## src/rtl/conv_result_serializer.sv

```systemverilog
// conv_result_serializer: waits LATENCY edges after an accepted start, captures the
// 160-bit convolution result (five IEEE-754 singles) and streams it out one word per
// valid/ready handshake, word0 first.
// Optional feature: define CONV_SER_NAN_CHECK_EN to enable the sticky NaN detector;
// without it nan_flag is tied low and no detection logic exists.
module conv_result_serializer #(
   parameter int unsigned LATENCY = 8
) (
   input  logic         clk,
   input  logic         rst,
   input  logic         start,
   input  logic [159:0] result,
   input  logic         out_ready,
   output logic         out_valid,
   output logic [31:0]  out_data,
   output logic [2:0]   out_index,
   output logic         out_last,
   output logic         busy,
   output logic         done,
   output logic         overrun,
   output logic         nan_flag
);

   localparam logic [7:0] CntInit = 8'(LATENCY - 1);

   typedef enum logic [1:0] {StIdle, StWait, StSend} state_e;

   state_e         state_q, state_d;
   logic [7:0]     cnt_q, cnt_d;
   logic [159:0]   hold_q, hold_d;
   logic [2:0]     idx_q, idx_d;
   logic           done_q, done_d;
   logic           overrun_q, overrun_d;
   logic [31:0]    word_sel;

   // State, countdown, holding register and pulse registers
   always_ff @(posedge clk or posedge rst) begin
      if (rst) begin
         state_q   <= StIdle;
         cnt_q     <= '0;
         hold_q    <= '0;
         idx_q     <= '0;
         done_q    <= 1'b0;
         overrun_q <= 1'b0;
      end else begin
         state_q   <= state_d;
         cnt_q     <= cnt_d;
         hold_q    <= hold_d;
         idx_q     <= idx_d;
         done_q    <= done_d;
         overrun_q <= overrun_d;
      end
   end

   // Next-state logic: accept, count down, capture, then walk the five words
   always_comb begin
      state_d   = state_q;
      cnt_d     = cnt_q;
      hold_d    = hold_q;
      idx_d     = idx_q;
      done_d    = 1'b0;
      overrun_d = 1'b0;
      case (state_q)
         StIdle: begin
            if (start) begin
               state_d = StWait;
               cnt_d   = CntInit;
            end
         end
         StWait: begin
            // A start while a job is pending is dropped, only flagged
            overrun_d = start;
            if (cnt_q == 8'd0) begin
               hold_d  = result;
               idx_d   = 3'd0;
               state_d = StSend;
            end else begin
               cnt_d = cnt_q - 8'd1;
            end
         end
         StSend: begin
            // Includes a start coinciding with the final handshake
            overrun_d = start;
            if (out_ready) begin
               if (idx_q == 3'd4) begin
                  state_d = StIdle;
                  idx_d   = 3'd0;
                  done_d  = 1'b1;
               end else begin
                  idx_d = idx_q + 3'd1;
               end
            end
         end
         default: state_d = StIdle;
      endcase
   end

   // Word select from the holding register, word0 in the top bits
   always_comb begin
      word_sel = 32'd0;
      case (idx_q)
         3'd0:    word_sel = hold_q[159:128];
         3'd1:    word_sel = hold_q[127:96];
         3'd2:    word_sel = hold_q[95:64];
         3'd3:    word_sel = hold_q[63:32];
         3'd4:    word_sel = hold_q[31:0];
         default: word_sel = 32'd0;
      endcase
   end

   // Output decode; data is zeroed whenever nothing valid is presented
   always_comb begin
      out_valid = (state_q == StSend);
      busy      = (state_q != StIdle);
      out_index = idx_q;
      out_last  = out_valid && (idx_q == 3'd4);
      out_data  = out_valid ? word_sel : 32'd0;
      done      = done_q;
      overrun   = overrun_q;
   end

`ifdef CONV_SER_NAN_CHECK_EN
   logic nan_q;
   logic nan_any;

   // NaN: all-ones exponent with a non-zero mantissa in any of the five words
   always_comb begin
      nan_any = 1'b0;
      for (int i = 0; i < 5; i++) begin
         if ((result[32*i+23 +: 8] == 8'hFF) && (result[32*i +: 23] != 23'd0)) begin
            nan_any = 1'b1;
         end
      end
   end

   // Sticky flag: cleared by an accepted start, set at capture
   always_ff @(posedge clk or posedge rst) begin
      if (rst) begin
         nan_q <= 1'b0;
      end else if ((state_q == StIdle) && start) begin
         nan_q <= 1'b0;
      end else if ((state_q == StWait) && (cnt_q == 8'd0) && nan_any) begin
         nan_q <= 1'b1;
      end
   end

   assign nan_flag = nan_q;
`else
   assign nan_flag = 1'b0;
`endif

endmodule

```

## config.mk

```make
export PLATFORM = asap7
export DESIGN_NAME = conv_result_serializer
export DESIGN_NICKNAME = d
export VERILOG_FILES = /design/src/rtl/conv_result_serializer.sv
export SDC_FILE = /design/constraint.sdc
export NUM_CORES = 1
export LEC_CHECK = 0
export BUFFER_PORTS_ARGS = -buffer_cell BUFx2_ASAP7_75t_R
export CAP_MARGIN = 15
export CORE_MARGIN = 1
export CORE_UTILIZATION = 45
export CORNER = WC
export DETAILED_ROUTE_END_ITERATION = 8
export MAX_ROUTING_LAYER = M5
export PLACE_DENSITY = 0.67
export REMOVE_ABC_BUFFERS = 1
export SYNTH_ARGS = -nofsm -noshare
export SYNTH_HDL_FRONTEND = slang
export SYNTH_SLANG_ARGS = --single-unit
```

## constraint.sdc

```tcl
# times in ps, capacitances in fF
create_clock -name clk -period 1160 [get_ports clk]
set_input_delay 174 -clock clk [delete_from_list [all_inputs] [get_ports clk]]
set_output_delay 174 -clock clk [all_outputs]
set_load 10 [all_outputs]
```

Word level (Yosys, flattened, before mapping). Cells that the tools add are included.

Add/subtract/negate cells: 2. Equality and inequality tests: 11. Multiplexer cells: 18. Reductions and logical operators: 12.

Operator list (count): $pmux W32 S5 (1); $mux W32 (1); $mux W8 (2); $pmux W8 S2 (1); $mux W3 (3); $logic_not A8 Y1 (1); $mux W2 (4); $ne A2 B2 Y1 const B (4); $sub A8 B1 Y8 const B (1); $eq A3 B2 Y1 const B (2); $pmux W2 S3 (1); $pmux W3 S2 (1); $reduce_and A3 Y1 (2); $reduce_bool A2 Y1 (3); $mux W1 (4); $reduce_and A4 Y1 (1); $add A3 B1 Y3 const B (1); $eq A3 B1 Y1 const B (1); $eq A3 B3 Y1 const B (1); $logic_not A3 Y1 (1); $eq A2 B1 Y1 const B (1); $eq A2 B2 Y1 const B (1); $logic_not A2 Y1 (1); $ne A2 B1 Y1 const B (1); other kinds (3) (3).

Bits in registers: 175. Input bits: 164. Output and inout port bits: 41. Logic and storage cells: 49.

Depth between registers and ports, before layout. Gate-level depths: netlist of the first run.

Depth in word-level cells: 4. Gate-level depth with buffers: 8. Mapped depth without buffers: 5.

Worst setup path before layout of the first run. OpenSTA, ideal clock, no wires.

Path kind: flip-flop to output port. From: register idx_q[0] (netlist: out_index[0]). To: output port out_data[10]. Data arrival time: 405.7 ps. Required time: 986.0 ps. Setup slack: 580.3 ps. Cell stages (with the launch flop): 7. Path buffers: 2. Cells stage by stage: DFFASRHQNx1 INVx1 BUFx2 BUFx2 AND3x1 OA21x2 OA21x2.

Cells in the longest elaborated chain, start to end: 3. Elaborated cells on any way between the ends: 7. Classes of those cells: eq/ne (4); mux (2); reduce/logical (1).

RTL lines: start, declared (line 31) `logic [2:0] idx_q, idx_d;`; start signal, assigned (line 49) `idx_q <= idx_d;`; $eq A3 B3 Y1, or another cell as far along (line 101) `case (idx_q)`; $pmux W32 S5 * (line 101); $mux W32 * (line 117) `out_data = out_valid ? word_sel : 32'd0;`; end, declared (line 15) `output logic [31:0] out_data,`.

Mark *: on every way between the ends. The rest lies on a longest branch, timed or not.

Final worst setup path of the first run.
From: register idx_q[0] (netlist: out_index[0]). To: output port out_data[18].

The elaborated chain is that of the path after synthesis.

==> PnR_summary.wiki, run 1 <==
{| class="wikitable"
! Metric !! Value
|-
| Register bit count reported by yosys || 175
|-
| Mean cell area of the mapped netlist || 0.137 sq um
|-
| Initial DRC count || 279
|-
| Leading area contributor after synthesis || DFFASRHQNx1
|-
| Post-detailed-route DRC marker count || 0
|-
| Status || completed
|-
| Sw Share || 33.4%
|-
| Yosys synthesis warning count || 1
|-
| Startpoint of the most critical register-to-register path || state_q[1]
|-
| Worst relative slew slack || 1.65%
|-
| Total chip power || 698 uW
|-
| Top post-synthesis cells by count || OA21x2 (227), INVx1 (177), DFFASRHQNx1 (175)
|-
| RSZ-0062 raised after global routing || false
|-
| Number of primary I/O pins || 205
|-
| Share of cells above drive strength 1 || 39.2%
|-
| Number of hold buffers added after cts || 0
|-
| Clk pwr share || 17.5%
|-
| Yosys top cell area share || 47.8%
|-
| Total of buffers placed on input and output ports || 203
|-
| Clock insertion delay at the later pin of the skew report || 128 ps
|-
| Sequential share of the synthesized area || 47.8%
|-
| Part of the total power dissipated in combinational logic || 39.8%
|-
| Async set-reset flop share out of synthesis || 100%
|-
| Most common cell type on the critical path || BUFx2
|-
| Count of standard-cell rows || 64
|-
| Buffer levels on the longest clock path || 2
|-
| Hold/Removal Path Class || primary input to register
|-
| Number of hold-slack violations in the final timing report || 0
|-
| Postcts setup bufs || 0
|-
| DR pass1 iterations || 4
|-
| Remaining global-route overflow || 0
|-
| Cell breakdown of the critical path || NAND2x1 > OR2x2 > BUFx2 > OAI22x1 > OA21x2 > BUFx2
|-
| Worst hold margin || 73.1 ps
|-
| Signal arrival time at the worst endpoint || 734 ps
|-
| CP max stage delay || 149 ps
|-
| Placed Area || 159 sq um
|-
| Count of buffer and inverter cells on the critical path || 2
|-
| Internal power of the cells || 463 uW
|-
| Top area cells in the synthesized netlist || DFFASRHQNx1 (48%), OA21x2 (17%), OR3x1 (10%), INVx1 (5.6%), OAI22x1 (3.4%)
|-
| Critical path class || register to primary output
|-
| Nets || 1505
|-
| Critical-path top delay cell || DFFASRHQNx1
|-
| Vias in the first global route || 9681
|-
| Total net switching power || 233 uW
|-
| Sum Neg Setup Slack || 0 ps
|-
| Worst setup SP type || register
|-
| Routed via count || 10500
|-
| Clock slew seen by the registers of the worst setup and hold paths || 27 ps
|-
| Slew @ Worst Pin || 315 ps
|-
| Largest fanout on the critical path || 24
|-
| Area growth syn-to-layout || 19.6%
|-
| Final critical-path share of the clock period || 78.3%
|-
| Number of buffers inserted during clock tree synthesis || 17
|-
| Maximum number of pins on one net before global-route repair || 135
|-
| H-tree depth reported by CTS || 4
|-
| Post-layout minimum cycle time || 908 ps
|-
| Antenna Diode Count || 0
|-
| Setup-failing EPs final || 0
|-
| Cell leakage power || 1710 nW
|-
| GRT Util Overall || 13.5%
|-
| Minimum setup slack among reg-to-reg paths || 439 ps
|-
| Pins over their slew limit || 0
|-
| Most common cell in the synthesized netlist || OA21x2
|-
| Number of instances in the placed design || 1448
|-
| Die area || 383 sq um
|-
| Final cell area excluding filler cells || 166 sq um
|-
| Worst Reg2Reg Path Length in Cells || 4
|-
| Post-route worst setup slack || 252 ps
|-
| Final design utilization || 54.9%
|-
| Layout Cells excl Fill || 1482
|-
| Worst Skew || 8.88 ps
|-
| Hold Startpoint || start
|-
| Global-route wire length before repair || 5090 um
|-
| Reported max-cap violation count || 0
|-
| Capturing element type of the critical path || primary output
|-
| Height of the die || 19.6 um
|-
| Family of cells with the greatest summed delay on the critical path || simple AND/OR/NAND/NOR gates
|-
| Initial Utilization || 45.9%
|-
| Total power divided by cell area || 4200 nW/um^2
|-
| Clock tree from TritonCTS || built
|-
| Distinct cell type count of the synthesized netlist || 31
|-
| Number of gates resized after cts || 0
|-
| Terminating pin of the worst hold path || overrun
|-
| Fmax || 1100 MHz
|-
| Routability cong. || 0.585
|-
| Data required time of the critical path || 986 ps
|-
| Core outline area || 302 sq um
|-
| Cell count of the worst hold path || 2
|-
| Peak ir drop on the vdd network || 1470 uV
|-
| Die Span X || 19.6 um
|-
| Filler cell count in the final layout || 1689
|-
| Half-perimeter wire length after detailed placement || 2120 um
|-
| Detailed-route wire length || 3290 um
|-
| Routed len/inst || 2.22 um
|-
| Synthesized netlist cell count || 1015
|-
| Antenna-violating nets left || 0
|-
| Most used DFF post-synth || DFFASRHQNx1
|-
| Synth Cell Area || 139 sq um
|-
| Worst setup slack after placement || 387 ps
|-
| Flop pwr share || 42.7%
|-
| DR vias/cell || 7.09
|-
| Total clock sinks || 175
|-
| Reg-to-reg critical path endpoint || hold_q[71]
|-
| Cell chosen for the clock root || BUFx4
|}
kinds of logic after synthesis:
family	share of synthesized area, %
AND/OR/NAND/NOR	16.6
other	0.0631
flip-flops	47.8
AO/OA/AOI/OAI	24.5
buffers and inverters	11.0
layout by cell type, fill, tap and decap left out:
master	Yosys	final
CKINVDCx6p67	0	1
CKINVDCx5p33	0	2
BUFx10	0	19
BUFx4	0	1
AND4x1	4	4
OR2x2	2	2
OAI21x1	4	4
AOI21x1	3	3
INVx1	177	174
BUFx6f	3	1
BUFx8	0	2
OR3x1	165	165
NOR2x1	15	15
INVx5	1	3
OA211x2	35	35
BUFx2	48	212
OAI22x1	32	32
AND5x1	4	4
AO32x1	1	1
AND2x2	4	4
OA21x2	227	227
TIELOx1	1	1
BUFx24	0	2
INVx6	0	3
AND3x1	26	26
BUFx3	29	1
BUFx5	0	4
AOI211x1	2	2
AO221x1	1	1
AND4x2	1	1
DFFASRHQNx1	175	175
INVx4	0	3
AO21x1	6	6
INVx2	2	4
NOR2x2	1	1
OA22x2	1	1
TIEHIx1	1	175
NAND2x1	35	35
NAND2x2	2	2
flip-flops by register name (all words and copies together), names as in the netlist:
signal and cells:
out_index 3, cnt_q 8, done 1, hold_q 160
state_q 2, overrun 1
layer usage:
| layer | vias up | global-route usage [%] | wire length, um |
|---|---|---|---|
| M4 | 141 | 2.43 | 291 |
| M7 | - | - | 0 |
| M6 | 0 | - | 0 |
| M3 | 684 | 20.2 | 1580 |
| M1 | 3862 | - | - |
| M5 | 0 | 3.54 | 151 |
| M2 | 5827 | 24.7 | 1270 |
cell type report:
class	instances	area [sq um]	share of cell area, %
Clock buffer	22	4.33	2.61
Clock inverter	10	1.72	1.04
Inverter	180	8.03	4.84
Multi-Input combinational cell	571	57.1	34.4
Sequential cell	175	66.3	40.0
Tap cell	128	3.73	2.25
Tie cell	176	7.70	4.64
Timing Repair Buffer	220	17.0	10.3
power groups by stage:
stage | logic, mW | registers, mW | clock network [mW]
6_report | 0.278 | 0.298 | 0.122
5_1_grt | 0.291 | 0.302 | 0.128
4_1_cts | 0.276 | 0.298 | 0.124
3_5_place_dp | 0.275 | 0.301 | 0
3_3_place_gp | 0.272 | 0.301 | 0
2_1_floorplan | 0.240 | 0.296 | 0
worst reg2reg max path, delay by kind of cell, from the launching register on:
| family | cells | stage delay [ps] |
|---|---|---|
| and+or+nand+nor | 2 | 278 |
| DFF | 1 | 154 |
| AOI/OAI and AO/OA | 1 | 148 |
| buffers and inverters | 1 | 130 |
how the worst max path moves through the flow:
| stage | start | endpoint | slack, ps | depth (start not counted) |
|---|---|---|---|---|
| after global routing | out_index[0] | out_data[6] | 213 | 5 |
| final | out_index[0] | out_data[18] | 252 | 6 |
| after detailed placement | out_index[0] | out_data[18] | 387 | 6 |
| after global placement | out_index[0] | out_data[6] | 396 | 5 |
| after CTS | out_index[0] | out_data[18] | 245 | 6 |
| after floorplan | out_index[1] | out_last | -42 | 3 |
No activity file was read; power rests on OpenSTA's default activity.
==> inputs of run 2 (changes only) <==
==> constraint.sdc (replaced) <==
# times in ps, capacitances in fF
create_clock -name clk -period 950 [get_ports clk]
set_input_delay 142.5 -clock clk [delete_from_list [all_inputs] [get_ports clk]]
set_output_delay 142.5 -clock clk [all_outputs]
set_load 10 [all_outputs]
==> run 2 against run 1 <==
Power is 21% higher. Global-route usage is 0.19 points lower. Die area stayed put. First-iteration DRC count is 2.2% lower. Count of clock-buffer cells in the layout is 1 lower. Clock power is 17% higher. Sequential cell count stayed put. Wire length is 1.0% lower. Critical endpoint is now out_data[2]. Largest power group unchanged.
==> PnR_summary.wiki, run 2 (same netlist as run 1, synthesis figures left out) <==
{| class="wikitable"
! Metric !! Value
|-
| Status || completed
|-
| Core outline area || 302 sq um (unchanged)
|-
| Sw Share || 33.6% (+0.18 points)
|-
| Most frequent cells in the layout || OA21x2 (227), BUFx2 (209), DFFASRHQNx1 (175), TIEHIx1 (175), INVx1 (174)
|-
| Setup-failing EPs final || 0 (unchanged)
|-
| Post-layout minimum cycle time || 887 ps
|-
| Peak ir drop on the vdd network || 1600 uV (+9.4%)
|-
| Vias in the first global route || 9508 (-1.8%)
|-
| Minimum setup slack among reg-to-reg paths || 244 ps (-195 ps)
|-
| DR vias/cell || 7.08 (-0.23%)
|-
| Signal arrival time at the worst endpoint || 745 ps (+11 ps)
|-
| Number of hold-slack violations in the final timing report || 0 (unchanged)
|-
| Number of flip-flops under the largest register name || 160 (unchanged)
|-
| Antenna-violating nets left || 0 (unchanged)
|-
| Nets || 1503 (-0.13%)
|-
| Flop pwr share || 43.1% (+0.4 points)
|-
| Initial Utilization || 45.9% (unchanged)
|-
| Buffer levels on the longest clock path || 2 (unchanged)
|-
| Data required time of the critical path || 808 ps (-178 ps)
|-
| Cell leakage power || 1680 nW (-1.8%)
|-
| Part of the total power dissipated in combinational logic || 39.9% (about the same)
|-
| RSZ-0062 raised after global routing || false
|-
| Height of the die || 19.6 um (unchanged)
|-
| Total of buffers placed on input and output ports || 203 (unchanged)
|-
| Post-route worst setup slack || 62.8 ps (-189 ps)
|-
| Number of buffers inserted during clock tree synthesis || 17 (unchanged)
|-
| Clock insertion delay at the later pin of the skew report || 127 ps (about the same)
|-
| Count of buffer and inverter cells on the critical path || 2 (unchanged)
|-
| Number of primary I/O pins || 205 (unchanged)
|-
| Total net switching power || 283 uW (+21%)
|-
| Total clock sinks || 175 (unchanged)
|-
| Final critical-path share of the clock period || 93.4%
|-
| Die area || 383 sq um (unchanged)
|-
| Cell breakdown of the critical path || OR2x2 > BUFx3 > OAI22x1 > OA21x2 > BUFx2
|-
| Filler cell count in the final layout || 1690 (+0.059%)
|-
| Die Span X || 19.6 um (unchanged)
|-
| Worst Skew || 9.54 ps (+0.665 ps)
|-
| Internal power of the cells || 557 uW (+20%)
|-
| Reported max-cap violation count || 0 (unchanged)
|-
| Antenna Diode Count || 0 (unchanged)
|-
| Detailed-route wire length || 3260 um (-1.0%)
|-
| Remaining global-route overflow || 0 (unchanged)
|-
| Cell count of the worst hold path || 2 (unchanged)
|-
| Count of standard-cell rows || 64 (unchanged)
|-
| Register name with the most flops || hold_q
|-
| DR pass1 iterations || 2 (-2)
|-
| Worst setup SP type || register
|-
| Critical-path top delay cell || DFFASRHQNx1
|-
| Slew @ Worst Pin || 297 ps (-17.8 ps)
|-
| Post-detailed-route DRC marker count || 0 (unchanged)
|-
| Cell chosen for the clock root || BUFx4
|-
| Number of gates resized after cts || 0 (unchanged)
|-
| Fmax || 1130 MHz
|-
| H-tree depth reported by CTS || 4 (unchanged)
|-
| Postcts setup bufs || 0 (unchanged)
|-
| Routed via count || 10500 (-0.36%)
|-
| Initial DRC count || 273 (-2.2%)
|-
| GRT Util Overall || 13.3% (-0.19 points)
|-
| Routed len/inst || 2.20 um (-0.87%)
|-
| Critical path class || register to primary output
|-
| Routability cong. || 0.577 (-1.5%)
|-
| Capturing element type of the critical path || primary output
|-
| Sum Neg Setup Slack || 0 ps (unchanged)
|-
| Largest fanout on the critical path || 19 (-21%)
|-
| Total power divided by cell area || 5110 nW/um^2 (+21%)
|-
| Worst setup slack after placement || 210 ps (-177 ps)
|-
| Share of cells above drive strength 1 || 39.1% (-0.090 points)
|-
| Area growth syn-to-layout || 18.8%
|-
| Count of cell instances traversed by the critical path || 5 (-1)
|-
| Number of hold buffers added after cts || 0 (unchanged)
|-
| Half-perimeter wire length after detailed placement || 2110 um (-0.62%)
|-
| Worst relative slew slack || 7.21% (+5.6 points)
|-
| Worst Reg2Reg Path Length in Cells || 6 (+2)
|-
| Clock slew seen by the registers of the worst setup and hold paths || 29 ps (+2 ps)
|-
| Pins over their slew limit || 0 (unchanged)
|-
| Hold/Removal Path Class || primary input to register
|-
| Clock tree from TritonCTS || built
|-
| Maximum number of pins on one net before global-route repair || 88 (-35%)
|-
| CP max stage delay || 189 ps (+40 ps)
|-
| Clk pwr share || 17.0% (-0.5 points)
|-
| Startpoint of the worst setup timing path || out_index[2]
|-
| Most common cell after layout, fill and taps aside || OA21x2
|-
| Global-route wire length before repair || 4980 um (-2.1%)
|-
| Family of cells with the greatest summed delay on the critical path || flip-flops
|-
| Hold Startpoint || start
|-
| Startpoint of the most critical register-to-register path || cnt_q[1]
|}
[run 2: cell count changes in the layout (fill, tap and decap cells not counted), sizes merged]
| cell | before | now |
|---|---|---|
| INV | 187 | 188 |
| BUF | 242 | 239 |
[run 2: worst paths after layout]
check	end
worst max-delay path	out_data[2]
worst min-delay path	overrun
worst max register to register	hold_q[99]
worst min register to register	cnt_q[7]
max in group asynchronous	cnt_q[6]
min in group asynchronous	cnt_q[1]
[run 2: layout make-up]
class	count	area, sq um	share of cell area (%)
tap	128	3.73	2.26
tie	176	7.70	4.67
inverter	180	8.03	4.87
sequential	175	66.3	40.2
clock inverter	11	1.79	1.09
timing repair buffer	218	16.2	9.83
multi-input combinational	571	57.1	34.6
clock buffer	21	3.99	2.42
[run 2: per-layer routing]
metal	track usage, %	wire, um	vias to the layer above
M7	-	0	-
M3	19.9	1540	699
M5	3.76	161	0
M2	24.0	1260	5773
M4	2.52	297	146
M6	-	0	0
M1	-	-	3858
[run 2: power by group through the flow]
stage               Clock [mW]  Combinational, mW  Sequential (mW)
finish                   0.143              0.336            0.363
global route             0.151              0.353            0.367
CTS                      0.145              0.336            0.363
detailed placement           0              0.335            0.366
global placement             0              0.332            0.366
floorplan                    0              0.292            0.361
[run 2: per-stage QoR]
step | hold slack (ps) | instance area (sq um) | utilization [%] | total power [mW] | std cells
3_3_place_gp | 89.3 | 159 | 52.6 | 0.698 | 1448
4_1_cts | 38.2 | 165 | 54.5 | 0.844 | 1480
6_report | 42.6 | 165 | 54.5 | 0.842 | 1480
2_1_floorplan | 82.7 | 139 | - | 0.653 | 1102
3_5_place_dp | 88.9 | 159 | 52.6 | 0.700 | 1448
5_1_grt | 34.1 | 165 | 54.5 | 0.871 | 1480
==> inputs of run 3 (changes only) <==
--- a/config.mk
+++ b/config.mk
@@ -7,6 +7,7 @@
 export LEC_CHECK = 0
 export BUFFER_PORTS_ARGS = -buffer_cell BUFx2_ASAP7_75t_R
 export CAP_MARGIN = 15
+export CORE_ASPECT_RATIO = 0.7
 export CORE_MARGIN = 1
 export CORE_UTILIZATION = 45
 export CORNER = WC
==> run 3 against run 2 <==
Sequential share of layout area grew 0.054 points. First-iteration DRC count is 24% higher. Worst setup slack improved by 43 ps. Wire length is 4.1% higher. Count of clock-buffer cells in the layout increased by 2. Fmax increased by 5.1%. Global-route usage grew 0.56 points. Critical endpoint is now out_data[12].
==> PnR_summary.wiki, run 3 (same netlist as run 1, synthesis figures left out) <==
{| class="wikitable"
! Metric !! Value
|-
| GRT Util Overall || 13.9% (+0.56 points)
|-
| Routed via count || 10600 (+0.88%)
|-
| Signal arrival time at the worst endpoint || 702 ps (-43 ps)
|-
| DR WL M4 || 395 um (+33%)
|-
| Final critical-path share of the clock period || 88.8% (-4.6 points)
|-
| Number of hold-slack violations in the final timing report || 0 (unchanged)
|-
| Count of cell instances traversed by the critical path || 5 (unchanged)
|-
| Number of hold buffers added after cts || 0 (unchanged)
|-
| Number of primary I/O pins || 205 (unchanged)
|-
| RSZ-0062 raised after global routing || false
|-
| DR vias/cell || 7.24 (+2.3%)
|-
| Antenna Diode Count || 0 (unchanged)
|-
| Worst Skew || 8.38 ps (-1.16 ps)
|-
| Register name with the most flops || hold_q
|-
| Postcts setup bufs || 0 (unchanged)
|-
| Worst setup SP type || register
|-
| Clock insertion delay at the later pin of the skew report || 128 ps (about the same)
|-
| Count of buffer and inverter cells on the critical path || 2 (unchanged)
|-
| Most common cell after layout, fill and taps aside || OA21x2
|-
| Cell count of the worst hold path || 2 (unchanged)
|-
| Post-layout minimum cycle time || 844 ps (-43.2 ps)
|-
| Total chip power || 855 uW (+1.5%)
|-
| Routed len/inst || 2.32 um (+5.5%)
|-
| Pins over their slew limit || 0 (unchanged)
|-
| Routed length on M3 || 1500 um (-2.7%)
|-
| Vias in the first global route || 9508 (unchanged)
|-
| Maximum number of pins on one net before global-route repair || 132 (+50%)
|-
| Status || completed
|-
| Number of buffers inserted during clock tree synthesis || 17 (unchanged)
|-
| Half-perimeter wire length after detailed placement || 2160 um (+2.4%)
|-
| Worst hold margin || 42.6 ps (-0.0566 ps)
|-
| Count of standard-cell rows || 54 (-16%)
|-
| Nets || 1503 (unchanged)
|-
| Clock tree from TritonCTS || built
|-
| Remaining global-route overflow || 0 (unchanged)
|-
| Worst Reg2Reg Path Length in Cells || 4 (-2)
|-
| Number of gates resized after cts || 0 (unchanged)
|-
| Capturing element type of the critical path || primary output
|-
| Antenna-violating nets left || 0 (unchanged)
|-
| Cell leakage power || 1710 nW (+2.2%)
|-
| Largest fanout on the critical path || 38 (+19)
|-
| Routability cong. || 0.569 (-1.3%)
|-
| Area growth syn-to-layout || 18.7%
|-
| DR pass1 iterations || 4 (+2)
|-
| Die area || 384 sq um (+0.28%)
|-
| Sum Neg Setup Slack || 0 ps (unchanged)
|-
| Critical path class || register to primary output
|-
| Most frequent cells in the layout || OA21x2 (227), BUFx2 (211), DFFASRHQNx1 (175), TIEHIx1 (175), INVx1 (174)
|-
| Highest metal used || M5
|-
| Setup-failing EPs final || 0 (unchanged)
|-
| Buffer levels on the longest clock path || 2 (unchanged)
|-
| Clock slew seen by the registers of the worst setup and hold paths || 25 ps (-4 ps)
|-
| Worst relative slew slack || 15.1% (+7.9 points)
|-
| Cell breakdown of the critical path || INVx2 > OR3x1 > OAI22x1 > OA21x2 > BUFx2
|-
| Critical-path top delay cell || OR3x1
|-
| Length of routed wiring on M2 || 1400 um (+11%)
|-
| Total of buffers placed on input and output ports || 203 (unchanged)
|-
| Fmax || 1180 MHz (+5.1%)
|-
| Initial DRC count || 338 (+24%)
|-
| Initial Utilization || 45.4% (-0.47 points)
|-
| Global-route wire length before repair || 5180 um (+3.9%)
|-
| Data required time of the critical path || 808 ps (about the same)
|-
| Total power divided by cell area || 5190 nW/um^2 (+1.7%)
|-
| H-tree depth reported by CTS || 4 (unchanged)
|-
| Die Span X || 23.0 um (+18%)
|-
| Share of cells above drive strength 1 || 39.1% (unchanged)
|-
| Post-detailed-route DRC marker count || 0 (unchanged)
|-
| Height of the die || 16.7 um (-15%)
|-
| CP max stage delay || 162 ps (-28 ps)
|-
| Detailed-route wire length || 3390 um (+4.1%)
|-
| Cell chosen for the clock root || BUFx4
|-
| Peak ir drop on the vdd network || 1890 uV (+18%)
|-
| Family of cells with the greatest summed delay on the critical path || buffers and inverters
|-
| Total clock sinks || 175 (unchanged)
|-
| Reported max-cap violation count || 0 (unchanged)
|-
| Number of flip-flops under the largest register name || 160 (unchanged)
|-
| Core outline area || 305 sq um (+1.0%)
|-
| Slew @ Worst Pin || 272 ps (-25.2 ps)
|-
| Hold/Removal Path Class || primary input to register
|}
==> run 3: power by group <==
part	internal, mW	switching [mW]
Combinational	0.189	0.160
Sequential	0.305	0.0566
Clock	0.0771	0.0661
Total	0.571	0.282
==> run 3: worst reg2reg max path, delay by kind of cell (launching register included) <==
kind            cells  stage delay (ps)
flops               1              153
buf+inv             1              136
compound gates      1              108
simple gates        2              290
==> run 3: cell type report <==
class / count / area [sq um]
Timing Repair Buffer: 218 / 17.0
Fill cell: 1687 / 141
Clock inverter: 9 / 1.08
Multi-Input combinational cell: 571 / 57.1
Clock buffer: 23 / 4.30
Inverter: 180 / 8.03
Tie cell: 176 / 7.70
Tap cell: 108 / 3.15
Sequential cell: 175 / 66.3
==> run 3: worst paths after layout <==
| path | from | to | slack (ps) |
|---|---|---|---|
| worst max-delay path | out_index[0] | out_data[12] | 106 |
| worst max register to register | state_q[1] | hold_q[15] | 251 |
| worst min-delay path | start | overrun | 43 |
| max in group asynchronous | rst | hold_q[144] | 679 |
| min in group asynchronous | rst | hold_q[130] | 61 |
| worst min register to register | cnt_q[7] | cnt_q[7] | 91 |
==> run 3: per-layer routing <==
metal  GRT usage (%)  vias up
M6                 -        0
M7                 -        -
M2              27.3     5884
M5              2.54        0
M3              18.9      699
M4              4.10      127
M1                 -     3858
==> run 3: through the flow <==
stage	setup slack (ps)	instance area, sq um	utilization, %	cells
4_1_cts	100	164	53.6	1458
2_1_floorplan	-220	139	-	1102
6_report	106	165	53.9	1460
3_3_place_gp	248	158	51.8	1426
5_1_grt	68.8	165	53.9	1460
3_5_place_dp	241	158	51.8	1426
